## src/rtl/id_ex_stage_pkg.sv

```systemverilog
// Shared ALU select, ALUOp and funct encodings for the ID/EX stage.
// Imported by id_ex_stage and alu_control.
package id_ex_stage_pkg;

  localparam logic [3:0] ALU_AND     = 4'b0000;
  localparam logic [3:0] ALU_OR      = 4'b0001;
  localparam logic [3:0] ALU_ADD     = 4'b0010;
  localparam logic [3:0] ALU_SUB     = 4'b0110;
  localparam logic [3:0] ALU_SLT     = 4'b0111;
  localparam logic [3:0] ALU_INVALID = 4'b1111;

  typedef enum logic [1:0] {
    OP_ADD   = 2'b00,
    OP_SUB   = 2'b01,
    OP_RTYPE = 2'b10,
    OP_RSVD  = 2'b11
  } alu_op_e;

  localparam logic [5:0] F_ADD = 6'b100000;
  localparam logic [5:0] F_SUB = 6'b100010;
  localparam logic [5:0] F_AND = 6'b100100;
  localparam logic [5:0] F_OR  = 6'b100101;
  localparam logic [5:0] F_SLT = 6'b101010;

endpackage

```

## src/rtl/id_ex_stage_alu_control.sv

```systemverilog
// Combinational ALUOp/funct to 4-bit ALU select decoder.
// Ports: alu_op, funct in; alu_select out.
import id_ex_stage_pkg::*;

module alu_control (
  input  logic [1:0] alu_op,
  input  logic [5:0] funct,
  output logic [3:0] alu_select
);

  always_comb begin
    alu_select = ALU_INVALID;
    case (alu_op)
      OP_ADD: alu_select = ALU_ADD;
      OP_SUB: alu_select = ALU_SUB;
      OP_RTYPE: begin
        case (funct)
          F_ADD:   alu_select = ALU_ADD;
          F_SUB:   alu_select = ALU_SUB;
          F_AND:   alu_select = ALU_AND;
          F_OR:    alu_select = ALU_OR;
          F_SLT:   alu_select = ALU_SLT;
          default: alu_select = ALU_INVALID;
        endcase
      end
      OP_RSVD: alu_select = ALU_INVALID;
      default: alu_select = ALU_INVALID;
    endcase
  end

endmodule

```

## src/rtl/id_ex_stage.sv

```systemverilog
// ID/EX pipeline register: captures decode outputs, stall/flush, ALU operands.
// Optional EX/MEM and MEM/WB forwarding ports with ID_EX_FORWARDING_EN.
import id_ex_stage_pkg::*;

module id_ex_stage #(
  parameter int bits      = 8,
  parameter int addr_bits = 5
) (
  input  logic                 clk,
  input  logic                 rst,
  input  logic                 stall,
  input  logic                 flush,
  input  logic                 in_valid,
  input  logic [bits-1:0]      in_rs_data,
  input  logic [bits-1:0]      in_rt_data,
  input  logic [bits-1:0]      in_imm,
  input  logic [addr_bits-1:0] in_rs_addr,
  input  logic [addr_bits-1:0] in_rt_addr,
  input  logic [addr_bits-1:0] in_rd_addr,
  input  logic [1:0]           in_alu_op,
  input  logic [5:0]           in_funct,
  input  logic                 in_alu_src,
  input  logic                 in_reg_dst,
  input  logic                 in_reg_write,
  input  logic                 in_mem_read,
  input  logic                 in_mem_write,
  input  logic                 in_mem_to_reg,
  output logic [bits-1:0]      alu_a,
  output logic [bits-1:0]      alu_b,
  output logic [3:0]           alu_select,
  output logic [bits-1:0]      store_data,
  output logic [addr_bits-1:0] wr_addr,
  output logic                 out_valid,
  output logic                 reg_write,
  output logic                 mem_read,
  output logic                 mem_write,
  output logic                 mem_to_reg,
  output logic [addr_bits-1:0] out_rs_addr,
  output logic [addr_bits-1:0] out_rt_addr
`ifdef ID_EX_FORWARDING_EN
  ,
  input  logic                 exmem_reg_write,
  input  logic [addr_bits-1:0] exmem_wr_addr,
  input  logic [bits-1:0]      exmem_result,
  input  logic                 memwb_reg_write,
  input  logic [addr_bits-1:0] memwb_wr_addr,
  input  logic [bits-1:0]      memwb_result
`endif
);

  logic [3:0] sel_dec;

  alu_control u_alu_control (
    .alu_op     (in_alu_op),
    .funct      (in_funct),
    .alu_select (sel_dec)
  );

  logic                 valid_q, valid_d;
  logic                 rw_q, rw_d;
  logic                 mr_q, mr_d;
  logic                 mw_q, mw_d;
  logic                 m2r_q, m2r_d;
  logic                 src_q, src_d;
  logic [3:0]           sel_q, sel_d;
  logic [bits-1:0]      rs_q, rs_d;
  logic [bits-1:0]      rt_q, rt_d;
  logic [bits-1:0]      imm_q, imm_d;
  logic [addr_bits-1:0] wa_q, wa_d;
  logic [addr_bits-1:0] rsa_q, rsa_d;
  logic [addr_bits-1:0] rta_q, rta_d;
  logic [addr_bits-1:0] wa_sel;

  assign wa_sel = in_reg_dst ? in_rd_addr : in_rt_addr;

  always_comb begin
    valid_d = valid_q;
    rw_d    = rw_q;
    mr_d    = mr_q;
    mw_d    = mw_q;
    m2r_d   = m2r_q;
    src_d   = src_q;
    sel_d   = sel_q;
    rs_d    = rs_q;
    rt_d    = rt_q;
    imm_d   = imm_q;
    wa_d    = wa_q;
    rsa_d   = rsa_q;
    rta_d   = rta_q;
    if (flush || (!stall && !in_valid)) begin
      valid_d = 1'b0;
      rw_d    = 1'b0;
      mr_d    = 1'b0;
      mw_d    = 1'b0;
      m2r_d   = 1'b0;
      src_d   = 1'b0;
      sel_d   = '0;
      rs_d    = '0;
      rt_d    = '0;
      imm_d   = '0;
      wa_d    = '0;
      rsa_d   = '0;
      rta_d   = '0;
    end else if (!stall) begin
      valid_d = 1'b1;
      // r0 is hardwired; never let a write to it reach writeback
      rw_d    = in_reg_write && (wa_sel != '0);
      mr_d    = in_mem_read;
      mw_d    = in_mem_write;
      m2r_d   = in_mem_to_reg;
      src_d   = in_alu_src;
      sel_d   = sel_dec;
      rs_d    = in_rs_data;
      rt_d    = in_rt_data;
      imm_d   = in_imm;
      wa_d    = wa_sel;
      rsa_d   = in_rs_addr;
      rta_d   = in_rt_addr;
    end
  end

  always_ff @(posedge clk) begin
    if (!rst) begin
      valid_q <= 1'b0;
      rw_q    <= 1'b0;
      mr_q    <= 1'b0;
      mw_q    <= 1'b0;
      m2r_q   <= 1'b0;
      src_q   <= 1'b0;
      sel_q   <= '0;
      rs_q    <= '0;
      rt_q    <= '0;
      imm_q   <= '0;
      wa_q    <= '0;
      rsa_q   <= '0;
      rta_q   <= '0;
    end else begin
      valid_q <= valid_d;
      rw_q    <= rw_d;
      mr_q    <= mr_d;
      mw_q    <= mw_d;
      m2r_q   <= m2r_d;
      src_q   <= src_d;
      sel_q   <= sel_d;
      rs_q    <= rs_d;
      rt_q    <= rt_d;
      imm_q   <= imm_d;
      wa_q    <= wa_d;
      rsa_q   <= rsa_d;
      rta_q   <= rta_d;
    end
  end

  logic [bits-1:0] rs_op, rt_op;

`ifdef ID_EX_FORWARDING_EN
  logic ex_rs, ex_rt, wb_rs, wb_rt;

  assign ex_rs = exmem_reg_write && (exmem_wr_addr != '0)
              && (exmem_wr_addr == rsa_q);
  assign ex_rt = exmem_reg_write && (exmem_wr_addr != '0)
              && (exmem_wr_addr == rta_q);
  assign wb_rs = memwb_reg_write && (memwb_wr_addr != '0)
              && (memwb_wr_addr == rsa_q);
  assign wb_rt = memwb_reg_write && (memwb_wr_addr != '0)
              && (memwb_wr_addr == rta_q);

  // EX/MEM holds the younger result, so it beats MEM/WB
  always_comb begin
    rs_op = rs_q;
    rt_op = rt_q;
    if (ex_rs)      rs_op = exmem_result;
    else if (wb_rs) rs_op = memwb_result;
    if (ex_rt)      rt_op = exmem_result;
    else if (wb_rt) rt_op = memwb_result;
  end
`else
  assign rs_op = rs_q;
  assign rt_op = rt_q;
`endif

  assign alu_a       = rs_op;
  assign alu_b       = src_q ? imm_q : rt_op;
  assign store_data  = rt_op;
  assign alu_select  = sel_q;
  assign wr_addr     = wa_q;
  assign out_valid   = valid_q;
  assign reg_write   = rw_q;
  assign mem_read    = mr_q;
  assign mem_write   = mw_q;
  assign mem_to_reg  = m2r_q;
  assign out_rs_addr = rsa_q;
  assign out_rt_addr = rta_q;

endmodule

```

## config.mk

```make
export PLATFORM = asap7
export DESIGN_NAME = id_ex_stage
export DESIGN_NICKNAME = d
export VERILOG_FILES = /design/src/rtl/id_ex_stage_pkg.sv /design/src/rtl/id_ex_stage_alu_control.sv /design/src/rtl/id_ex_stage.sv
export SDC_FILE = /design/constraint.sdc
export NUM_CORES = 1
export LEC_CHECK = 0
export BUFFER_PORTS_ARGS = -buffer_cell BUFx2_ASAP7_75t_R
export CAP_MARGIN = 40
export CELL_PAD_IN_SITES_DETAIL_PLACEMENT = 0
export CELL_PAD_IN_SITES_GLOBAL_PLACEMENT = 2
export CORE_MARGIN = 1.5
export CORE_UTILIZATION = 26
export CORNER = BC
export CTS_CLUSTER_DIAMETER = 20
export CTS_CLUSTER_SIZE = 12
export DETAILED_ROUTE_END_ITERATION = 10
export GPL_TIMING_DRIVEN = 0
export PLACE_DENSITY_LB_ADDON = 0.05
export SYNTH_ARGS = -nofsm -noshare
export SYNTH_HDL_FRONTEND = slang
export SYNTH_SLANG_ARGS = --single-unit
```

## constraint.sdc

```tcl
# times in ps, capacitances in fF
create_clock -name clk -period 110 [get_ports clk]
set_input_delay 5.5 -clock clk [delete_from_list [all_inputs] [get_ports clk]]
set_output_delay 5.5 -clock clk [all_outputs]
set_load 0.5 [all_outputs]
```

* After elaboration in Yosys (flattened, before gate mapping)
Index checks and enable logic that the tools add are counted.
** Word-level totals
- Bits in registers :: 49
- Latch bits :: 0
- Bits in writable memories :: 0
- Memory bits (read-only) :: 0
- Input port bits :: 58
- Memories :: 0
** Operators by class
- Add/subtract/negate cells :: 0
- $mul :: 0
- Divide/modulo/power cells :: 0
- $lt $le $gt $ge :: 0
- Equality and inequality tests :: 8
- Shifts and indexed selects :: 0
- Multiplexer cells :: 4
- Bitwise logic cells :: 1
- Reductions and logical operators :: 8
** Operator list (number)
- 6-bit equality test, second input constant :: 5
- 4-bit one-hot mux with 5 select lines :: 1
- 4-bit one-hot mux with 4 select lines :: 1
- 8-bit two-way mux :: 1
- 5-bit two-way mux :: 1
- 5-bit nonzero test :: 1
- 2-bit equality test, second input constant :: 2
- 2-bit by 1-bit equality test with 1-bit output, second input constant :: 1
- 1-bit logical AND :: 2
- 1-bit zero test :: 2
- 2-bit zero test :: 1
- 2-bit OR reduction :: 1
- 1-bit logical OR :: 1
- 1-bit inverter :: 1

* Logic depth before layout (Yosys ltp)
Gate-level depths: netlist (run 1).
- Depth in word-level cells :: 4
- Gate-level depth with buffers :: 5
- Gate-level depth less buffers :: 4

* Hierarchy
Synthesis (run 1) repeated with hierarchy kept, for this count alone.
** Unflattened totals
- Cells, all modules :: 264
- Area total of the unflattened synthesis :: 32.543 um^2
** Modules (own cells, without submodules)
- id_ex_stage :: times used 1, cells each 248, area an instance 31.187 um^2, seq. area each 14.288 um^2
- alu_control :: times used 1, cells each 16, area an instance 1.356 um^2, seq. area each 0.000 um^2

* Worst setup path before layout (run 1)
No wires, ideal clock.
- Path kind :: register to output
- From :: register src_q
- To :: output alu_b[5]
- Data arrival time :: 107.0 ps
- Slack :: -2.5 ps
- Stages on the path, launching flop included :: 5
- Cells stage by stage :: DFFHQNx1 > BUFx2 > BUFx2 > NAND2x1 > OA21x2
** On the way
- Cells in the longest elaborated chain, start to end :: 1
** RTL lines
- start, declared :: line id_ex_stage.sv:64 : logic src_q, src_d;
- start signal, assigned :: line id_ex_stage.sv:143 : src_q <= src_d;
- 8-bit two-way mux :: line id_ex_stage.sv:183 : assign alu_b = src_q ? imm_q : rt_op;
- end, declared :: line id_ex_stage.sv:29 : output logic [bits-1:0] alu_b,
Every way passes these cells.

* Worst setup path in the final report (run 1)
- From :: register src_q
- To :: output alu_b[1]
Same word-level chain as after synthesis.

==> impl_metrics.csv, run 1 <==
group,metric,value,unit
worst_setup_path,path_class,"reg -> out",
yosys,yosys.area.top_type,"DFFHQNx1_ASAP7_75t_R",
placement,setup_slack_at_placement,-20.81,ps
clock_network,cts.sinks,49,
die,die_height,14.17,microns
yosys,mappedNetlistArea,32.46,sq um
drt,detail_route.wirelength,902,microns
power_and_ir_drop,totalPowerFinal,1.457,mW
clock_network,tritoncts,"built",
worst_setup_path,worst_ep_arrival_time,154,ps
die,initial_utilization,27.01,%
layout,post_route_cells_drive_above_1_share,69.39,%
yosys,synth_ff_type,"DFFHQNx1_ASAP7_75t_R",
run_status,failed_checks,"setup timing",
placement,finalWeightedCongestion,0.5120,
worst_setup_path,critPathSlowestCell,"DFFHQNx1_ASAP7_75t_R",
worst_setup_path,worst_setup_path_startpoint,"src_q",
drt,via_count,2774,
die,die-width,14.17,microns
yosys,synthesis.yosys.warnings,1,
hold_path,hold_path_class,"in -> reg",
power_and_ir_drop,power.ir.vdd_worst,11.21,mV
hold_path,hp-start,"in_funct[5]",
grt,grt-ovfl-total,0,
drt,routed_via_density,5.324,
clock_network,clock_root_buffer,"BUFx4_ASAP7_75t_R",
die,coreArea,120.1,sq um
run,drv.max_cap_violation_count,0,
worst_setup_path,worst_ep_required_time,105,ps
hold_path,holdPathEnd,"alu_select[0]",
yosys,area_contributors_post_synth,"DFFHQNx1_ASAP7_75t_R 44%, OA211x2_ASAP7_75t_R 17%, OR2x2_ASAP7_75t_R 10%",
sta,tightestPinTransition,33.74,ps
yosys,compound_cell_area_share_of_the_yosys_netlist,24.57,%
yosys,synth.top_cell.area_share,44.03,%
yosys,ys_async_sr_fraction,0,%
drt,routed-wl-m4,80,microns
yosys,synthesis.area_per_instance,0.1239,sq um
worst_setup_path,endpoint_kind,"primary output",
worst_setup_path,depth_of_the_worst_register_to_register_path,5,
yosys,synthAdderAreaFrac,0,%
sta,rsz0062_at_grt,"yes",
layout,finalNetCount,498,
grt,pin_count_of_the_biggest_net_entering_global_routing,15,
placement,place.port_buffers,104,
yosys,post_synth_inst_count,262,
run_status,run_status,"finished, violations left",
die,fp-row-count,40,
sta,clock_skew,0,ps
placement,post_detailed_placement_cell_area,42.38,sq um
grt,gr-usage-all-layers,5.558,%
sta,hold-worst-slack,2.589,ps
sta,fmax,6287,MHz
yosys,synth-seq-area-share,44.03,%
worst_setup_path,critical_path.max_stage_delay,40,ps
layout,final_util,41.31,%
yosys,cell_with_the_most_instances_after_synthesis,"INVx1_ASAP7_75t_R",
layout,final_cell_area,49.63,sq um
worst_setup_path,critical_path_cell_list,"BUFx6f > BUFx12f > NAND2x1 > OA21x2 > BUFx2",
placement,dp.final_hpwl,684.7,microns
sta,final_slew_violations,0,
power_and_ir_drop,powerDensity,29370,nW/um^2
drt,wl_m3,379,microns
drt,pre_repair_dr_iteration_count,4,
sta,maxSlewHeadroom,89.46,%
sta,layout_min_cycle_time,159.1,ps
drt,detail_route.drc_violations,0,
die,ios,106,
clock_network,cts-root-to-sink-buffers,2,
yosys,mappedNetlistNets,320,
clock_network,clk_pin_slew,21,ps
sta,post-route-period-util,144.6,%
layout,antenna_cells_inserted,0,
worst_setup_path,crit_fanout,6,
power_and_ir_drop,power_leakage,35.02,nW
clock_network,tritoncts.num_buffers,5,
sta,timing.final.setup_violations,29,
drt,drt_first_iter_violations,51,
drt,detail_route.wirelength.m2,380,microns
worst_setup_path,crit_path_start_kind,"flip-flop",
yosys,synth.lib_cells_used.distinct,17,
worst_setup_path,r2r_end,"reg_write",
grt,grt_pass1_wl,1.377,mm
clock_network,htree_num_levels,2,
grt,via_count_of_the_first_global_routing_pass,2861,
yosys,post_synth_most_frequent_cells,"57 x INVx1_ASAP7_75t_R, 49 x DFFHQNx1_ASAP7_75t_R, 46 x OA211x2_ASAP7_75t_R, 37 x OR2x2_ASAP7_75t_R, 15 x NAND2x1_ASAP7_75t_R",
hold_path,min_path_cells,4,
sta,postLayoutSetupSlackWorst,-49.07,ps
worst_setup_path,rrSetupSlack,0.7,ps
drt,post_drt_wl_per_cell,1.731,microns
yosys,postSynthRegisterBits,49,
yosys,dominant_combinational_cell_family_by_area_after_synthesis,"compound AO/OA/AOI/OAI gates",
worst_setup_path,worstReg2RegStart,"reg_write",
clock_network,clock_network_latency_to_the_later_pin_of_the_worst_skew_pair,45,ps
drt,final_antenna_net_count,0,
die,die-area,200.8,sq um
layout,syn_to_final_growth,52.92,%
sta,final_hold_viols,0,
yosys,synthXorXnorAreaFrac,0,%
yosys,synth_simple_gate_area_share,18.82,%
-- power by group --
part           total [mW]  switching, mW  internal (mW)  leakage [nW]
Sequential          0.706        0.00959          0.697          8.02
Clock               0.438          0.224          0.214         0.783
Combinational       0.313          0.115          0.198          26.2
Total                1.46          0.348           1.11          35.0
-- cell families after synthesis --
kind of cell,after synthesis
AO/OA/AOI/OAI,69
buffers and inverters,75
flip-flops,49
AND/OR/NAND/NOR,69
-- worst max-delay path by stage --
stage	to	slack, ps
after global placement	alu_b[6]	-21
after global routing	alu_b[1]	-56
after CTS	alu_b[1]	-52
final	alu_b[1]	-49
after floorplan	alu_b[5]	2
after detailed placement	alu_b[6]	-21
-- per-stage QoR --
step / setup TNS [ps] / cells
after floorplan: 0 / 262
after global placement: -565.4 / 446
after detailed placement: -553.8 / 446
after CTS: -565.7 / 517
after global routing: -739.7 / 521
final: -466.1 / 521
-- cell usage in the layout, fill, tap and decap left out --
master	count
BUFx2_ASAP7_75t_R	126
OR5x1_ASAP7_75t_R	1
AND2x2_ASAP7_75t_R	9
BUFx12_ASAP7_75t_R	1
BUFx4f_ASAP7_75t_R	3
OA21x2_ASAP7_75t_R	12
NOR2x1_ASAP7_75t_R	1
BUFx12f_ASAP7_75t_R	2
INVx2_ASAP7_75t_R	1
DFFHQNx1_ASAP7_75t_R	49
AO21x1_ASAP7_75t_R	8
AND3x1_ASAP7_75t_R	3
AND4x1_ASAP7_75t_R	3
NAND2x2_ASAP7_75t_R	2
AO211x2_ASAP7_75t_R	2
INVx1_ASAP7_75t_R	57
NAND2x1_ASAP7_75t_R	13
BUFx3_ASAP7_75t_R	54
BUFx6f_ASAP7_75t_R	5
OA211x2_ASAP7_75t_R	46
BUFx4_ASAP7_75t_R	5
OA31x2_ASAP7_75t_R	1
OR2x2_ASAP7_75t_R	37
-- final cells by class --
type                       count  area [sq um]
clock buffer                   8        0.9769
buffer                        17         1.793
tap                           80         2.333
sequential                    49         14.29
fill                         642         70.51
multi-input combinational    138         14.20
inverter                      58         2.552
timing repair buffer         171         13.49
-- worst max-delay path: cells and delay by family (launching register included) --
family | cells | cell delay [ps]
buffers and inverters | 3 | 44
AOI/OAI and AO/OA | 1 | 16
DFF | 1 | 40
and+or+nand+nor | 1 | 7
-- per-layer routing --
metal  global-route usage [%]  up-vias  part of all wire [%]
M2                      11.72     1371                    42
M6                          0        0                     0
M4                      3.325       60                   8.9
M3                      9.947      147                    42
M1                          -     1196                     -
M5                      2.488        0                   6.8
M7                          0        -                     0
-- timing repair --
| action | CTS | global route |
|---|---|---|
| setup endpoints to repair | 48 | 48 |
| pin swaps | 0 | 1 |
| gates resized for setup | 52 | 0 |
| endpoints found under the hold margin | 45 | 0 |
| cloned | 1 | 0 |
| hold buffers | 53 | 0 |
| setup buffers | 9 | 4 |
No activity file was read; power rests on OpenSTA's default activity.
==> run 2: changes to the inputs <==
CELL_PAD_IN_SITES_DETAIL_PLACEMENT = 1   (was 0)
CELL_PAD_IN_SITES_GLOBAL_PLACEMENT = 1   (was 2)
CORE_MARGIN = 0.75   (was 1.5)
CORE_UTILIZATION = 33   (was 26)
==> run 2 against run 1 <==
Design area decreased by 1.2%. Highest routed layer unchanged. Sequential cell count stayed put. The run still ends with setup timing unresolved. Clock power shrank 4.8%. Largest cell class unchanged. Register-to-register slack improved by 3 ps. Worst hold slack improved by 2.8 ps. First-iteration DRC count is 5.9% lower.
==> impl_metrics.csv, run 2 (synthesis gave the netlist of run 1 again) <==
group,metric,value,unit
run_status,run_status,"finished, violations left",
run_status,failed_checks,"setup timing",
placement,place.port_buffers,104,
power_and_ir_drop,power_leakage,34.62,nW
clock_network,htree_num_levels,2,
worst_setup_path,worst_ep_arrival_time,153,ps
sta,layout_min_cycle_time,158.2,ps
layout,stdcell_count,510,
worst_setup_path,critical_path_depth,5,
worst_setup_path,worst_ep_required_time,105,ps
worst_setup_path,critPathCapture,"alu_b[0]",
sta,final_hold_viols,0,
clock_network,clock_root_buffer,"BUFx2_ASAP7_75t_R",
drt,via_count,2809,
worst_setup_path,cp.buffers_inverters,3,
sta,rsz0062_at_grt,"yes",
layout,layout.cells.most_common_list,"125 x BUFx2_ASAP7_75t_R, 58 x BUFx3_ASAP7_75t_R, 57 x INVx1_ASAP7_75t_R",
sta,timing.final.setup_violations,29,
grt,via_count_of_the_first_global_routing_pass,3091,
worst_setup_path,r2r_end,"alu_select[3]",
worst_setup_path,critical_path_cell_list,"BUFx6f > BUFx6f > NAND2x1 > OA21x2 > BUFx3",
placement,dp.final_hpwl,581.5,microns
run,drv.max_cap_violation_count,0,
sta,post-route-period-util,143.8,%
worst_setup_path,worstReg2RegStart,"alu_select[3]",
sta,clock_skew,0,ps
power_and_ir_drop,totalPowerFinal,1.435,mW
clock_network,clock_network_latency_to_the_later_pin_of_the_worst_skew_pair,42,ps
worst_setup_path,crit_family,"buffers and inverters",
drt,detail_route.drc_violations,0,
worst_setup_path,crit_fanout,5,
layout,layout_commonest_cell,"BUFx2_ASAP7_75t_R",
sta,tightestPinTransition,34.89,ps
die,ios,106,
layout,post_route_cells_drive_above_1_share,69.18,%
layout,syn_to_final_growth,51.12,%
worst_setup_path,worst_setup_path_startpoint,"src_q",
drt,detail_route.wirelength,823,microns
worst_setup_path,critical_path.max_stage_delay,42,ps
clock_network,clk_pin_slew,34,ps
worst_setup_path,rrSetupSlack,4,ps
die,die-area,130.3,sq um
die,die_height,11.42,microns
layout,antenna_cells_inserted,0,
sta,maxSlewHeadroom,89.10,%
layout,finalNetCount,495,
worst_setup_path,endpoint_kind,"primary output",
sta,setup_tns_final,-450.8,ps
clock_network,cts.sinks,49,
sta,fmax,6321,MHz
die,initial_utilization,33.79,%
drt,routed_via_density,5.508,
drt,post_drt_wl_per_cell,1.614,microns
clock_network,tritoncts.num_buffers,5,
clock_network,cts-root-to-sink-buffers,2,
die,die-width,11.42,microns
grt,grt-ovfl-total,0,
drt,drt_first_iter_violations,48,
grt,gr-usage-all-layers,7.680,%
die,fp-row-count,36,
sta,final_slew_violations,0,
power_and_ir_drop,powerDensity,29270,nW/um^2
drt,pre_repair_dr_iteration_count,4,
hold_path,hold_path_class,"in -> reg",
grt,pin_count_of_the_biggest_net_entering_global_routing,15,
clock_network,tritoncts,"built",
worst_setup_path,most_frequent_cell_on_critical_path,"BUFx6f_ASAP7_75t_R",
layout,final_util,51.06,%
placement,finalWeightedCongestion,0.5277,
sta,postLayoutSetupSlackWorst,-48.19,ps
layout,final.fill_count,749,
worst_setup_path,crit_path_start_kind,"flip-flop",
placement,dp.cells,438,
drt,final_antenna_net_count,0,
worst_setup_path,critPathSlowestCell,"DFFHQNx1_ASAP7_75t_R",
worst_setup_path,path_class,"reg -> out",
grt,grt_pass1_wl,1.342,mm
worst_setup_path,depth_of_the_worst_register_to_register_path,5,
die,coreArea,96.05,sq um
power_and_ir_drop,power.ir.vdd_worst,7.797,mV
[run 2: how the worst min path moves through the flow]
stage	endpoint	cells after the start	slack [ps]	from
after floorplan	reg_write	1	5	rst
after global placement	reg_write	2	18	rst
after detailed placement	reg_write	2	19	rst
after CTS	imm_q[3]	4	0.03	stall
after global routing	alu_select[0]	4	3	in_funct[5]
final	alu_select[0]	4	5	in_funct[5]
[run 2: repair_timing]
action                                  4_1_cts  5_1_grt
setup buffers                                 9        3
endpoints found under the hold margin        43        2
hold buffers                                 49        2
endpoints found under the setup margin       45       48
gates cloned                                  0        1
resized for setup                            48        8
[run 2: per-layer routing]
layer / GRT usage (%) / wire length [microns]
M2: 16.41 / 344
M3: 15.53 / 385
M4: 3.398 / 65
M5: 1.996 / 27
M6: 0 / 0
M7: 0 / 0
[run 2: cell type report]
class                      instances  area (sq um)  area share (%)
sequential                        49         14.29           29.13
inverter                          58         2.552           5.202
buffer                            17         1.793           3.656
timing repair buffer             168         13.21           26.93
clock buffer                       8        0.9040           1.843
tap                               72         2.100           4.281
multi-input combinational        138         14.20           28.95
[run 2: metrics by stage]
step | setup slack, ps | hold slack, ps | instance area, sq um
CTS | -48.93 | 0.02692 | 48.33
global route | -55.02 | 2.695 | 49.05
global placement | -19.62 | 18.09 | 42.15
floorplan | 2.008 | 5.046 | 32.47
detailed placement | -19.24 | 18.77 | 42.15
finish | -48.19 | 5.347 | 49.05
[run 2: tightest hold or removal path, delay by kind of cell]
kind	cells	cell delay [ps]
AOI/OAI and AO/OA	2	28
buffers and inverters	1	11
and+or+nand+nor	1	14
[run 2: report_power, final]
part | total (mW) | switching [mW] | leakage (nW) | internal (mW)
registers | 0.707 | 0.00962 | 8.02 | 0.698
logic | 0.311 | 0.114 | 25.9 | 0.197
clock network | 0.417 | 0.220 | 0.718 | 0.197
==> run 3: changes to the inputs <==
CELL_PAD_IN_SITES_DETAIL_PLACEMENT = 0   (was 1)
CELL_PAD_IN_SITES_GLOBAL_PLACEMENT = 2   (was 1)
CORE_UTILIZATION = 26   (was 33)
==> run 3 against run 2 <==
The run still ends with setup timing unresolved. Worst hold slack got worse by 3.4 ps. Sequential power about the same. Final cell count increased by 3.5%. Critical endpoint is now alu_b[4]. Via count is 0.82% higher. Total power is 2.6% lower. Critical path depth is 1 lower. Largest power group unchanged. Clock skew did not move. Sequential share of layout area down 0.60 points. Setup slack got worse by 0.75 ps. Register-to-register slack is essentially flat. Non-clock buffer count grew 8. Largest cell class unchanged.
==> impl_metrics.csv, run 3 (synthesis gave the netlist of run 1 again) <==
group,metric,value,unit
clock_network,cts-root-to-sink-buffers,2,
clock_network,clock_network_latency_to_the_later_pin_of_the_worst_skew_pair,44,ps
sta,maxSlewHeadroom,89.24,%
power_and_ir_drop,power_leakage,35.43,nW
layout,finalNetCount,503,
placement,dp.cells,448,
power_and_ir_drop,powerDensity,27930,nW/um^2
drt,final_antenna_net_count,0,
power_and_ir_drop,power.ir.vdd_worst,11.88,mV
sta,post-route-period-util,144.5,%
clock_network,cts.sinks,49,
clock_network,clock_root_buffer,"BUFx4_ASAP7_75t_R",
grt,pin_count_of_the_biggest_net_entering_global_routing,15,
clock_network,tritoncts.num_buffers,5,
layout,final_cell_area,50.08,sq um
run_status,run_status,"finished, violations left",
layout,syn_to_final_growth,54.31,%
layout,layout.cells.most_common_list,"123 x BUFx2_ASAP7_75t_R, 63 x BUFx3_ASAP7_75t_R, 57 x INVx1_ASAP7_75t_R",
sta,timing.final.setup_violations,30,
die,coreArea,123.1,sq um
layout,final.fill_count,681,
placement,setup_slack_at_placement,-18.50,ps
drt,detail_route.drc_violations,0,
die,ios,106,
drt,post_drt_wl_per_cell,1.574,microns
layout,antenna_cells_inserted,0,
hold_path,hold_path_class,"in -> reg",
layout,post_route_cells_drive_above_1_share,70.18,%
clock_network,tritoncts,"built",
placement,place.port_buffers,104,
sta,postLayoutSetupSlackWorst,-48.94,ps
placement,dp.final_hpwl,599.8,microns
drt,pre_repair_dr_iteration_count,2,
placement,post_detailed_placement_cell_area,42.44,sq um
grt,via_count_of_the_first_global_routing_pass,2955,
grt,grt-ovfl-total,0,
sta,fmax,6292,MHz
die,fp-row-count,41,
worst_setup_path,worst_ep_required_time,105,ps
drt,routed_via_density,5.364,
layout,final_util,40.67,%
worst_setup_path,worst_ep_arrival_time,153,ps
worst_setup_path,endpoint_kind,"primary output",
die,die_height,12.67,microns
sta,tightestPinTransition,34.42,ps
die,die-width,12.67,microns
layout,stdcell_count,528,
run_status,failed_checks,"setup timing",
drt,drt_first_iter_violations,37,
die,initial_utilization,26.36,%
sta,final_hold_viols,0,
grt,grt_pass1_wl,1.312,mm
worst_setup_path,crit_fanout,5,
run,drv.max_cap_violation_count,0,
placement,finalWeightedCongestion,0.5326,
sta,clock_skew,0,ps
die,die-area,160.6,sq um
sta,hold-worst-slack,1.987,ps
worst_setup_path,path_class,"reg -> out",
sta,rsz0062_at_grt,"yes",
clock_network,clk_pin_slew,21,ps
sta,layout_min_cycle_time,158.9,ps
grt,gr-usage-all-layers,6.523,%
worst_setup_path,crit_path_start_kind,"flip-flop",
sta,final_slew_violations,0,
drt,via_count,2832,
clock_network,htree_num_levels,2,
layout,layout_commonest_cell,"BUFx2_ASAP7_75t_R",
drt,detail_route.wirelength,831,microns
[run 3: cell types whose count changed in the layout (fill, tap and decap cells not counted), sizes merged]
cell / before / now
INV: 58 / 59
BUF: 193 / 200
[run 3: stage by stage]
step	power, mW	TNS (ps)
after floorplan	0.8832	0
after global placement	0.9826	-508.5
after detailed placement	0.9824	-501.2
after CTS	1.407	-534.5
after global routing	1.453	-773.9
final	1.399	-476.1
[run 3: power by group]
| part | switching, mW | internal, mW | leakage [nW] |
|---|---|---|---|
| Combinational | 0.116 | 0.203 | 26.8 |
| Sequential | 0.00992 | 0.697 | 8.02 |
| Clock | 0.225 | 0.148 | 0.560 |
| Total | 0.351 | 1.05 | 35.4 |
[run 3: path summary, 6_finish.rpt]
kind / from / end / slack, ps / cells past startpoint
min reg2reg: imm_q[4] / imm_q[4] / 52 / 2
max reg2reg: store_data[5] / store_data[5] / 4 / 4
min: in_funct[5] / alu_select[0] / 2 / 4
max: src_q / alu_b[4] / -49 / 4
[run 3: area by class of cell]
type                    count  area [sq um]  share of cell area (%)
clock inverters             1       0.07290                  0.1456
well taps                  82         2.391                   4.774
repair buffers            176         13.97                   27.89
clock buffers               7        0.6998                   1.397
multi-input cells         138         14.32                   28.59
plain buffers              17         1.793                   3.581
flip-flops and latches     49         14.29                   28.53
inverters                  58         2.552                   5.095
[run 3: critical path: stages, from the launching register on]
cell                  delay [ps]
DFFHQNx1_ASAP7_75t_R          40
BUFx6f_ASAP7_75t_R            18
BUFx4_ASAP7_75t_R             21
OA21x2_ASAP7_75t_R            17
BUFx3_ASAP7_75t_R             12
[run 3: routing by layer]
metal  up-vias  GRT usage [%]  wire (microns)
M3         151          12.52             368
M4          59          3.676              73
M5           0          2.450              37
M2        1416          13.46             352
M6           0              0               0
M7           -              0               0
M1        1206              -               -
[run 3: repair_timing]
item	CTS	global route
endpoints found under the setup margin	48	48
hold endpoints to repair	45	0
setup buffers	14	4
cloned	0	1
hold buffers	53	0
resized for setup	50	7
